### src/rtl/pressure_array.sv
// Pressure/slider input array: per-channel synchroniser, debouncer, press
// edge detector and wrapping press counter with a sticky overflow flag.
// One channel's count is read back through a registered read port.
module pressure_array #(
  parameter int N_CH       = 3,
  parameter int DEB_CYCLES = 50000,
  parameter int DEB_W      = 16,
  parameter int CNT_W      = 32,
  parameter int SEL_W      = 2
) (
  input  logic             clk,
  input  logic             rst_n,
  input  logic [N_CH-1:0]  slider,
  input  logic             clr,
  input  logic [SEL_W-1:0] rd_sel,
  output logic [CNT_W-1:0] rd_cnt,
  output logic [N_CH-1:0]  LED,
  output logic [N_CH-1:0]  press_pulse,
  output logic [N_CH-1:0]  overflow
);

  localparam logic [DEB_W-1:0] DEB_LAST = DEB_W'(DEB_CYCLES - 1);

  logic [N_CH-1:0]  sync_meta;
  logic [N_CH-1:0]  sync;
  logic [N_CH-1:0]  stable;
  logic [N_CH-1:0]  stable_d;
  logic [DEB_W-1:0] deb_cnt [N_CH];
  logic [CNT_W-1:0] count   [N_CH];

  // Two-flop synchroniser bringing the raw slider inputs into the clock domain
  always_ff @(posedge clk or negedge rst_n) begin
    if (!rst_n) begin
      sync_meta <= '0;
      sync      <= '0;
    end else begin
      sync_meta <= slider;
      sync      <= sync_meta;
    end
  end

  // Debouncer: a channel's stable state only follows its synchronised input
  // after the input has disagreed with it for DEB_CYCLES consecutive cycles;
  // any cycle of agreement restarts the hold count, so short glitches vanish
  always_ff @(posedge clk or negedge rst_n) begin
    if (!rst_n) begin
      stable <= '0;
      for (int i = 0; i < N_CH; i++) begin
        deb_cnt[i] <= '0;
      end
    end else begin
      for (int i = 0; i < N_CH; i++) begin
        if (sync[i] != stable[i]) begin
          if (deb_cnt[i] == DEB_LAST) begin
            stable[i]  <= sync[i];
            deb_cnt[i] <= '0;
          end else begin
            deb_cnt[i] <= deb_cnt[i] + DEB_W'(1);
          end
        end else begin
          deb_cnt[i] <= '0;
        end
      end
    end
  end

  // Press detector: one-cycle strobe in the cycle after stable rises; a
  // release (falling stable) produces nothing
  always_ff @(posedge clk or negedge rst_n) begin
    if (!rst_n) begin
      stable_d    <= '0;
      press_pulse <= '0;
    end else begin
      stable_d    <= stable;
      press_pulse <= stable & ~stable_d;
    end
  end

  // Press counters: each strobe bumps its channel's count, wrapping to zero
  // and latching the overflow flag; clr empties every counter and flag and
  // takes priority, so a press landing on the same edge is dropped
  always_ff @(posedge clk or negedge rst_n) begin
    if (!rst_n) begin
      overflow <= '0;
      for (int i = 0; i < N_CH; i++) begin
        count[i] <= '0;
      end
    end else if (clr) begin
      overflow <= '0;
      for (int i = 0; i < N_CH; i++) begin
        count[i] <= '0;
      end
    end else begin
      for (int i = 0; i < N_CH; i++) begin
        if (press_pulse[i]) begin
          count[i] <= count[i] + CNT_W'(1);
          if (count[i] == {CNT_W{1'b1}}) begin
            overflow[i] <= 1'b1;
          end
        end
      end
    end
  end

  // Read port: registers the pre-edge count of the selected channel; selects
  // beyond the last channel read back as zero
  always_ff @(posedge clk or negedge rst_n) begin
    if (!rst_n) begin
      rd_cnt <= '0;
    end else begin
      rd_cnt <= '0;
      for (int i = 0; i < N_CH; i++) begin
        if (rd_sel == SEL_W'(i)) begin
          rd_cnt <= count[i];
        end
      end
    end
  end

  assign LED = ~stable;

endmodule
### config.mk
export PLATFORM = ihp-sg13g2
export DESIGN_NAME = pressure_array
export DESIGN_NICKNAME = d
export VERILOG_FILES = /design/src/rtl/pressure_array.sv
export SDC_FILE = /design/constraint.sdc
export NUM_CORES = 1
export LEC_CHECK = 0
export CORE_MARGIN = 18
export CORE_UTILIZATION = 55
export CTS_CLUSTER_SIZE = 5
export DETAILED_ROUTE_END_ITERATION = 6
export DONT_BUFFER_PORTS = 1
export PLACE_DENSITY = 0.73
export SYNTH_ARGS = -nofsm -noshare
export SYNTH_HDL_FRONTEND = slang
export SYNTH_SLANG_ARGS = --single-unit
### constraint.sdc
create_clock -name clk -period 2.2 [get_ports clk]
set_clock_uncertainty 0.05 [all_clocks]
set_input_delay 0.44 -clock clk [delete_from_list [all_inputs] [get_ports clk]]
set_output_delay 0.44 -clock clk [all_outputs]
set_load 0.02 [all_outputs]
==> Word-level counts from Yosys, hierarchy flattened <==
Cells that the tools add are included.
{ "word_totals": {"reg_bits": 194, "inputBits": 8, "output_inout_bits": 41, "wordCells": 70} }
{ "classes": {"addsub": 6, "n_eq_ne": 11, "mux": 20, "n_bitwise": 3, "reduce_logical": 13} }
{ "ops": {"columns": ["operator", "count"], "rows": [
  ["$mux 32", 6],
  ["$add 32x1->32 const B", 3],
  ["$eq 32x32->1 const B", 3],
  ["$mux 16", 6],
  ["$mux 96", 1],
  ["$add 16x1->16 const B", 3],
  ["$eq 16x16->1 const B", 3],
  ["$reduce_and 2->1", 6],
  ["$reduce_bool 2->1", 6],
  ["$mux 1", 6],
  ["$not 3->3", 2],
  ["$and 3x3->3", 1],
  ["$mux 3", 1],
  ["$ne 1x1->1", 3],
  ["$eq 2x1->1 const B", 1],
  ["$eq 2x2->1 const B", 1],
  ["$logic_not 2->1", 1]
]} }

==> Logic depth before layout (Yosys ltp) <==
Gate-level depths: netlist (run 1).
{ "logic_depth": {"depth_word": 4, "mapped_depth": 8, "depth_no_buf": 4} }

==> Least setup slack after synthesis (run 1) <==
No wires, ideal clock.
{ "synth_path": {"path_kind": "flip-flop to flip-flop", "start": "reg press_pulse[2]", "end": "reg count[28] (netlist bit)", "setup_time_ns": 0.122, "arrival_time_ns": 1.172, "t_required_ns": 2.028, "setup_slack_ns": 0.856, "path_stages_with_launch": 8, "n_path_buf": 3, "synth_period_minus_slack_ns": 1.344, "cell_sequence": "dfrbpq_1 and4_1 buf_4 nand4_1 buf_2 buf_4 nor4_1 mux2_1"} }
{ "synth_between": {"elab_chain_len": 1} }
{ "synth_lines": {"columns": ["element", "line_no", "text"], "rows": [
  ["start: declaration", "18", "output logic [N_CH-1:0] press_pulse,"],
  ["start signal: assignment", "75", "press_pulse <= stable & ~stable_d;"],
  ["$reduce_bool 2->1 (no source line)", null, null],
  ["end signal: indexed assignment", "96", "count[i] <= count[i] + CNT_W'(1);"],
  ["end: declaration", "29", "logic [CNT_W-1:0] count [N_CH];"]
]} }
Every way passes these cells.
A chain may end at the register's enable or synchronous reset.

==> Final worst setup path (run 1) <==
{ "layout_path": {"start": "reg press_pulse[1]", "end": "reg count[54] (netlist bit)"} }
Same word-level chain as after synthesis.

==> impl_results.md, run 1 <==
- Metal4 usage: 0%
- Place WS: 548 ps
- Clock buffer depth: 3
- Ratio of cells with drive above 1 in the final layout: 6.52%
- WP data required: 2400 ps
- Failing checks: max-fanout violations
- Post-DP HPWL: 17.3 mm
- Critical Path AT: 1890 ps
- Final slew viol count: 0
- P per Cell Area: 425 nW/µm²
- GR Util Metal2: 19.4%
- Max H-tree Level: 5
- Worst slew margin: 84.3%
- Num CTS Buffers: 49
- Mean post-synth cell area: 17.4 µm²
- FMAX: 0.593 GHz
- Setup crit start kind: register
- Synth Instances: 1051
- CP max stage cell: nand4_1
- Min Tclk post-route: 1690 ps
- Die Ht: 218 µm
- Area leader, netlist: dfrbpq_1
- Post-Layout Cell Count: 1028
- Area added between synthesis and finish: 3.88%
- Hold Vio Cnt, Final: 0
- Resized cells post-CTS: 0
- Final number of setup-violating endpoints: 0
- Number of global-route vias before repair: 6946
- Int Pwr: 6.97 mW
- Vias post-DR: 6863
- RSZ-0062 raised after global routing: false
- Gp weighted congestion: 0.510
- Peak supply drop: 0.00753 V
- CP Max Fanout: 8
- Post-Syn Area: 18200 µm²
- Least-Margin Pin Slew: 395 ps
- Clk root buf: buf_8
- Synth Warn #: 1
- Combinational Power Share: 0.5%
- Psw: 1.08 mW
- Pleak: 947 nW
- Share of the synthesized area in the top cell type: 52.1%
- CP delay by family, top: simple AND/OR/NAND/NOR gates
- Metal3 Usage GRT: 11.9%
- Antenna Nets Post-Route: 0
- Final Cycle Share: 76.6%
- Largest stage delay on the critical path: 340 ps
- Num tapcells: 0
- TritonCTS clock tree: built
- Critical path endpoint category: register
- Die area: 47600 µm²
- Status: complete, but fails checks
- Worst-path clk slew: 30 ps
- Initial Utilization: 56.6%
- CTS Sinks: 194
- Diode count: 0
- Pins over their fanout limit: 1
- Length of the first detailed-routing pass in iterations: 4
- I/O Pins: 49
- Post-Syn Nets: 1059
- Die Wd: 218 µm
- Crit Path Class: reg2reg
- Filler instances: 1566
- Metal2 wire length: 14.6 mm
- Remaining DRCs: 0
- Total Wirelength: 26.9 mm
- Count of cell types in the netlist: 31
- DRT iter0 DRCs: 366
- Metal3 routed WL: 11.8 mm
- Final net count: 1036
- Buf/Inv on CP: 1
- Placed cell count: 976
- Flops & latches, synth: 194
- Metal4 wire length: 445 µm
- First-pass GRT wire length: 43.8 mm
- # rows: 47
- Vias/cell: 6.68
- Design Area, Final: 18900 µm²
- Largest net degree at the start of global routing: 195
- CP Cell Sequence: nand4_1 -> or2_1 -> buf_1 -> nor3_1 -> mux2_1
- Placed standard-cell area: 17400 µm²
- Setup_tns: 0 ps
- Reg2Reg Setup Slack: 510 ps
- GRT overflow: 0
- Switching power share of the total: 13.5%
- Most Crowded Layer GR: Metal2
- Core area: 32200 µm²
- Initial antenna violation count: 0
- Worst setup margin: 515 ps
- Buffers on Ports: 0
- Top FF cell, synth: dfrbpq_1
- Aggregate global-route resource usage: 7.60%
- Area contributors post-synth: dfrbpq_1 52%, nor2_1 5.1%, xnor2_1 4.5%, mux2_1 4.2%, nor2b_1 2.9%
- Wire length per cell: 26.1 µm
- Clock share of power: 39.9%
- Sequential Power Share: 59.6%
- Sequential area share after synthesis: 52.1%
- Fin util: 58.8%
- Worst Hold Class: in2reg
- # Max-Cap Violations: 0
- Clk Latency, worst-skew pair: 380 ps
registers in the layout, summed over array words and instances, names as in the netlist:
register / cells
count: 96
deb_cnt: 48
overflow: 3
press_pulse: 3
rd_cnt: 32
stable: 3
stable_d: 3
sync: 3
sync_meta: 3
cells in the mapped netlist, drive strengths merged (42+ instances only):
master and n:
mux2 42, nand4 42, dfrbpq 194, a21oi 46, buf 101, xnor2 57, nor3 52, inv 43
nor2 127, nor2b 58, o21ai 49, nand2 74
kinds of logic after synthesis:
kind of cell | synth area share, %
AOI/OAI and AO/OA | 5.38
xor gates and xnor gates | 6.92
buffers and inverters | 6.83
DFF | 52.1
muxes | 4.18
and+or+nand+nor | 24.6
per-stage QoR:
step | hold WS [ps] | power, mW
6_report | 44.0 | 8.05
2_1_floorplan | 134 | 4.91
3_3_place_gp | 134 | 4.88
4_1_cts | 11.7 | 8.10
3_5_place_dp | 134 | 4.88
5_1_grt | 1.27 | 8.24
final cells by class:
cell class | instances | area, µm² | area share, %
inverter | 43 | 234 | 1.24
sequential | 194 | 9500 | 50.2
clock buffer | 49 | 1500 | 7.94
timing repair buffer | 27 | 205 | 1.08
multi-input combinational | 713 | 7490 | 39.5
clock inverter | 2 | 10.9 | 0.0575
cells in the final DEF (no fill, tap or decap), types with 4 or more instances in the layout:
master,n
dfrbpq_1,194
nor2_1,127
nand2_1,72
nor2b_1,58
xnor2_1,57
o21ai_1,49
a21oi_1,46
inv_1,45
nor3_1,44
nand4_1,42
mux2_1,42
buf_8,33
nor4_1,30
xor2_1,30
nand3_1,29
buf_1,26
and4_1,18
buf_16,16
or3_1,12
and2_1,9
nor3_2,8
nor4_2,8
and3_1,6
a21o_1,6
or2_1,5
or4_1,4
repair_timing:
action                                  4_1_cts  5_1_grt
hold buffers                                  0        1
endpoints found under the setup margin        0        0
endpoints found under the hold margin         0        1
setup buffers                                 0        0
worst paths after layout:
| check | start | end | depth (start not counted) |
|---|---|---|---|
| setup / recovery | press_pulse[1] | count[54] | 5 |
| hold / removal | slider[2] | sync_meta[2] | 0 |
| setup reg to reg | press_pulse[1] | count[54] | 5 |
| hold reg to reg | sync_meta[1] | sync[1] | 0 |
| max in group asynchronous | rst_n | count[92] | 0 |
| min in group asynchronous | rst_n | sync_meta[2] | 0 |
layer usage:
layer	up-vias	part of all wire (%)
Metal5	-	0
Metal2	3117	54
Metal1	3650	-
Metal4	0	1.7
Metal3	96	44
power groups by stage:
stage | sequential (mW) | combinational (mW) | clock, mW
2_1_floorplan | 4.84 | 0.0727 | 0
3_3_place_gp | 4.84 | 0.0381 | 0
3_5_place_dp | 4.84 | 0.0397 | 0
4_1_cts | 4.80 | 0.0400 | 3.26
5_1_grt | 4.80 | 0.0465 | 3.40
6_report | 4.80 | 0.0409 | 3.21
Note: power is estimated with default switching activity, not from simulation.
==> inputs of run 2 (changes only) <==
Settings changed: PLACE_DENSITY 0.73 to 0.76.
Clock period 2.2 ns to 1.55 ns, I/O delays scaled along.
==> run 2 against run 1 <==
Against the previous run:
- the run ends with negative hold slack, max-fanout violations unresolved
- largest cell class unchanged
- wire length increased by 0.43%
- worst setup slack worse by 380 ps
- register-to-register slack worse by 380 ps
- non-clock buffer count is 20 higher
- cell count increased by 1.9%
- sequential share of layout area decreased by 0.54 points
==> impl_results.md, run 2 (synthesized netlist as in run 1, its figures left out) <==
- Status: complete, but fails checks
- Failing checks: negative hold slack, max-fanout violations
- CTS Sinks: 194 (unchanged)
- Worst-path clk slew: 30 ps (about the same)
- Reg2reg start: count[32]
- Setup_tns: 0 ps (unchanged)
- Pleak: 929 nW (-1.8%)
- Largest net degree at the start of global routing: 195 (unchanged)
- Die Wd: 218 µm (unchanged)
- I/O Pins: 49 (unchanged)
- Largest stage delay on the critical path: 280 ps (-60 ps)
- CP startpoint: count[32]
- # rows: 47 (unchanged)
- Total Wirelength: 27.0 mm (+0.43%)
- Metal2 wire length: 14.5 mm (-0.84%)
- Reg2Reg Depth: 5 (unchanged)
- Final slew viol count: 0 (unchanged)
- Post-DP HPWL: 17.7 mm (+2.1%)
- TritonCTS clock tree: built
- Highest-count cells in the layout ignoring fill and taps: 194 x dfrbpq_1, 127 x nor2_1, 72 x nand2_1, 58 x nor2b_1, 57 x xnor2_1
- Metal4 wire length: 478 µm (+7.4%)
- Resized cells post-CTS: 0 (unchanged)
- Post-Layout Cell Count: 1048 (+1.9%)
- WP data required: 1750 ps (-650 ps)
- Vias post-DR: 6924 (+0.89%)
- Diode count: 0 (unchanged)
- Placed cell count: 993 (+1.7%)
- Initial antenna violation count: 0 (unchanged)
- Critical Path AT: 1620 ps (-270 ps)
- Peak supply drop: 0.0153 V (+100%)
- Num tapcells: 0 (unchanged)
- Metal4 usage: 0.111% (+0.11 points)
- FMAX: 0.708 GHz (+19%)
- Vias/cell: 6.61 (-1.0%)
- GRT overflow: 0 (unchanged)
- Setup crit start kind: register
- Number of global-route vias before repair: 7115 (+2.4%)
- CP Capture Point: count[56]
- Reg-to-Reg End: count[56]
- Core area: 32200 µm² (unchanged)
- Clk root buf: buf_8
- CP max stage cell: or2_1
- Crit Path Class: reg2reg
- Filler instances: 1589 (+1.5%)
- P per Cell Area: 597 nW/µm² (+40%)
- Most Crowded Layer GR: Metal2
- Most common cell after layout, fill and taps aside: dfrbpq_1
- Final net count: 1056 (+1.9%)
- First-pass GRT wire length: 44.4 mm (+1.5%)
- Wire length per cell: 25.7 µm (-1.5%)
- Max FFs per register: 96 (unchanged)
- Worst Hold Class: in2reg
- GR Util Metal2: 19.5% (+0.12 points)
- Clk Latency, worst-skew pair: 380 ps (about the same)
- Largest register by flop count: count
- Clock buffer depth: 3 (unchanged)
- Area of the multi-input gates: 7490 µm² (unchanged)
- Max H-tree Level: 5 (unchanged)
- Initial Utilization: 56.6% (unchanged)
- Top flop regs: count: 96 flops, deb_cnt: 48 flops, rd_cnt: 32 flops
- Hold Vio Cnt, Final: 13 (+13)
- Pins over their fanout limit: 1 (unchanged)
- Metal3 Usage GRT: 12.0% (+0.11 points)
- Critical path endpoint category: register
- Antenna Nets Post-Route: 0 (unchanged)
- RSZ-0062 raised after global routing: false
- Die area: 47600 µm² (unchanged)
- # Max-Cap Violations: 0 (unchanged)
- Remaining DRCs: 0 (unchanged)
- Min Tclk post-route: 1410 ps (-273 ps)
- Register Area: 9500 µm² (unchanged)
- Final number of setup-violating endpoints: 0 (unchanged)
- Die Ht: 218 µm (unchanged)
- Least-Margin Pin Slew: 346 ps (-49.2 ps)
- Worst hold slack: -13.0 ps (-57.0 ps)
- Final Power: 11.4 mW (+42%)
- CP Cell Sequence: nand4_1 -> or2_1 -> buf_2 -> nor4_2 -> mux2_1
- Metal3 routed WL: 12.0 mm (+1.7%)
- Ratio of cells with drive above 1 in the final layout: 7.06% (+0.54 points)
- Length of the first detailed-routing pass in iterations: 4 (unchanged)
- Gp weighted congestion: 0.504 (-1.2%)
- CP Max Fanout: 8 (unchanged)
- Reg2Reg Setup Slack: 140 ps (-380 ps)
- Buffers on Ports: 0 (unchanged)
- Num CTS Buffers: 49 (unchanged)
- Area added between synthesis and finish: 5.00%
- DRT iter0 DRCs: 406 (+11%)
- Worst slew margin: 86.2% (+2.0 points)
- Final Cycle Share: 91.1% (+14 points)
- Aggregate global-route resource usage: 7.68% (+0.081 points)
-- run 2: cell count changes in the layout (fill, tap and decap cells not counted) --
cell | previous run | this run
dlygate4sd3_1 | 1 | 4
buf_4 | 0 | 1
buf_2 | 0 | 5
buf_1 | 26 | 36
buf_8 | 33 | 34
-- run 2: how the worst min path moves through the flow --
stage / from / depth (start not counted) / slack, ps / end
floorplan: sync_meta[0] / 0 / 130 / sync[0]
global placement: sync_meta[1] / 0 / 130 / sync[1]
detailed placement: sync_meta[0] / 0 / 140 / sync[0]
CTS: clr / 1 / 4 / count[15]
global route: rst_n / 0 / 10 / deb_cnt[2]
finish: clr / 1 / -10 / count[94]
-- run 2: per-layer routing --
| layer | vias up | part of all wire (%) |
|---|---|---|
| Metal5 | - | 0.033 |
| Metal1 | 3684 | - |
| Metal4 | 2 | 1.8 |
| Metal3 | 119 | 44 |
| Metal2 | 3119 | 54 |
-- run 2: cell type report --
cell class | count | share of cell area [%]
clock buffers | 49 | 7.85
clock inverters | 2 | 0.0568
inverters | 43 | 1.22
multi-input cells | 713 | 39.1
flip-flops and latches | 194 | 49.6
repair buffers | 47 | 2.14
-- run 2: power breakdown --
group | switching [mW] | internal, mW
clock | 1.49 | 3.07
combinational | 0.0325 | 0.0309
sequential | 0.0175 | 6.80
-- run 2: what timing repair did --
action                                 in CTS  in global routing
setup buffers                               0                  0
hold buffers                                3                  1
endpoints found under the hold margin       3                  3
-- run 2: worst max-delay path, delay by kind of cell (launching register included) --
family        cells  cell delay, ps
flops             1             230
simple gates      3             660
buf+inv           1             160
mux               1             180
-- run 2: through the flow --
step                instance area, µm²  setup WS [ps]  utilization, %  hold slack [ps]
detailed placement               17600            131            54.5              138
finish                           19200            138            59.4            -13.0
floorplan                        18200            206               -              134
global placement                 17600            167            54.5              134
CTS                              19100            112            59.4             3.91
global route                     19200           17.0            59.4             10.1
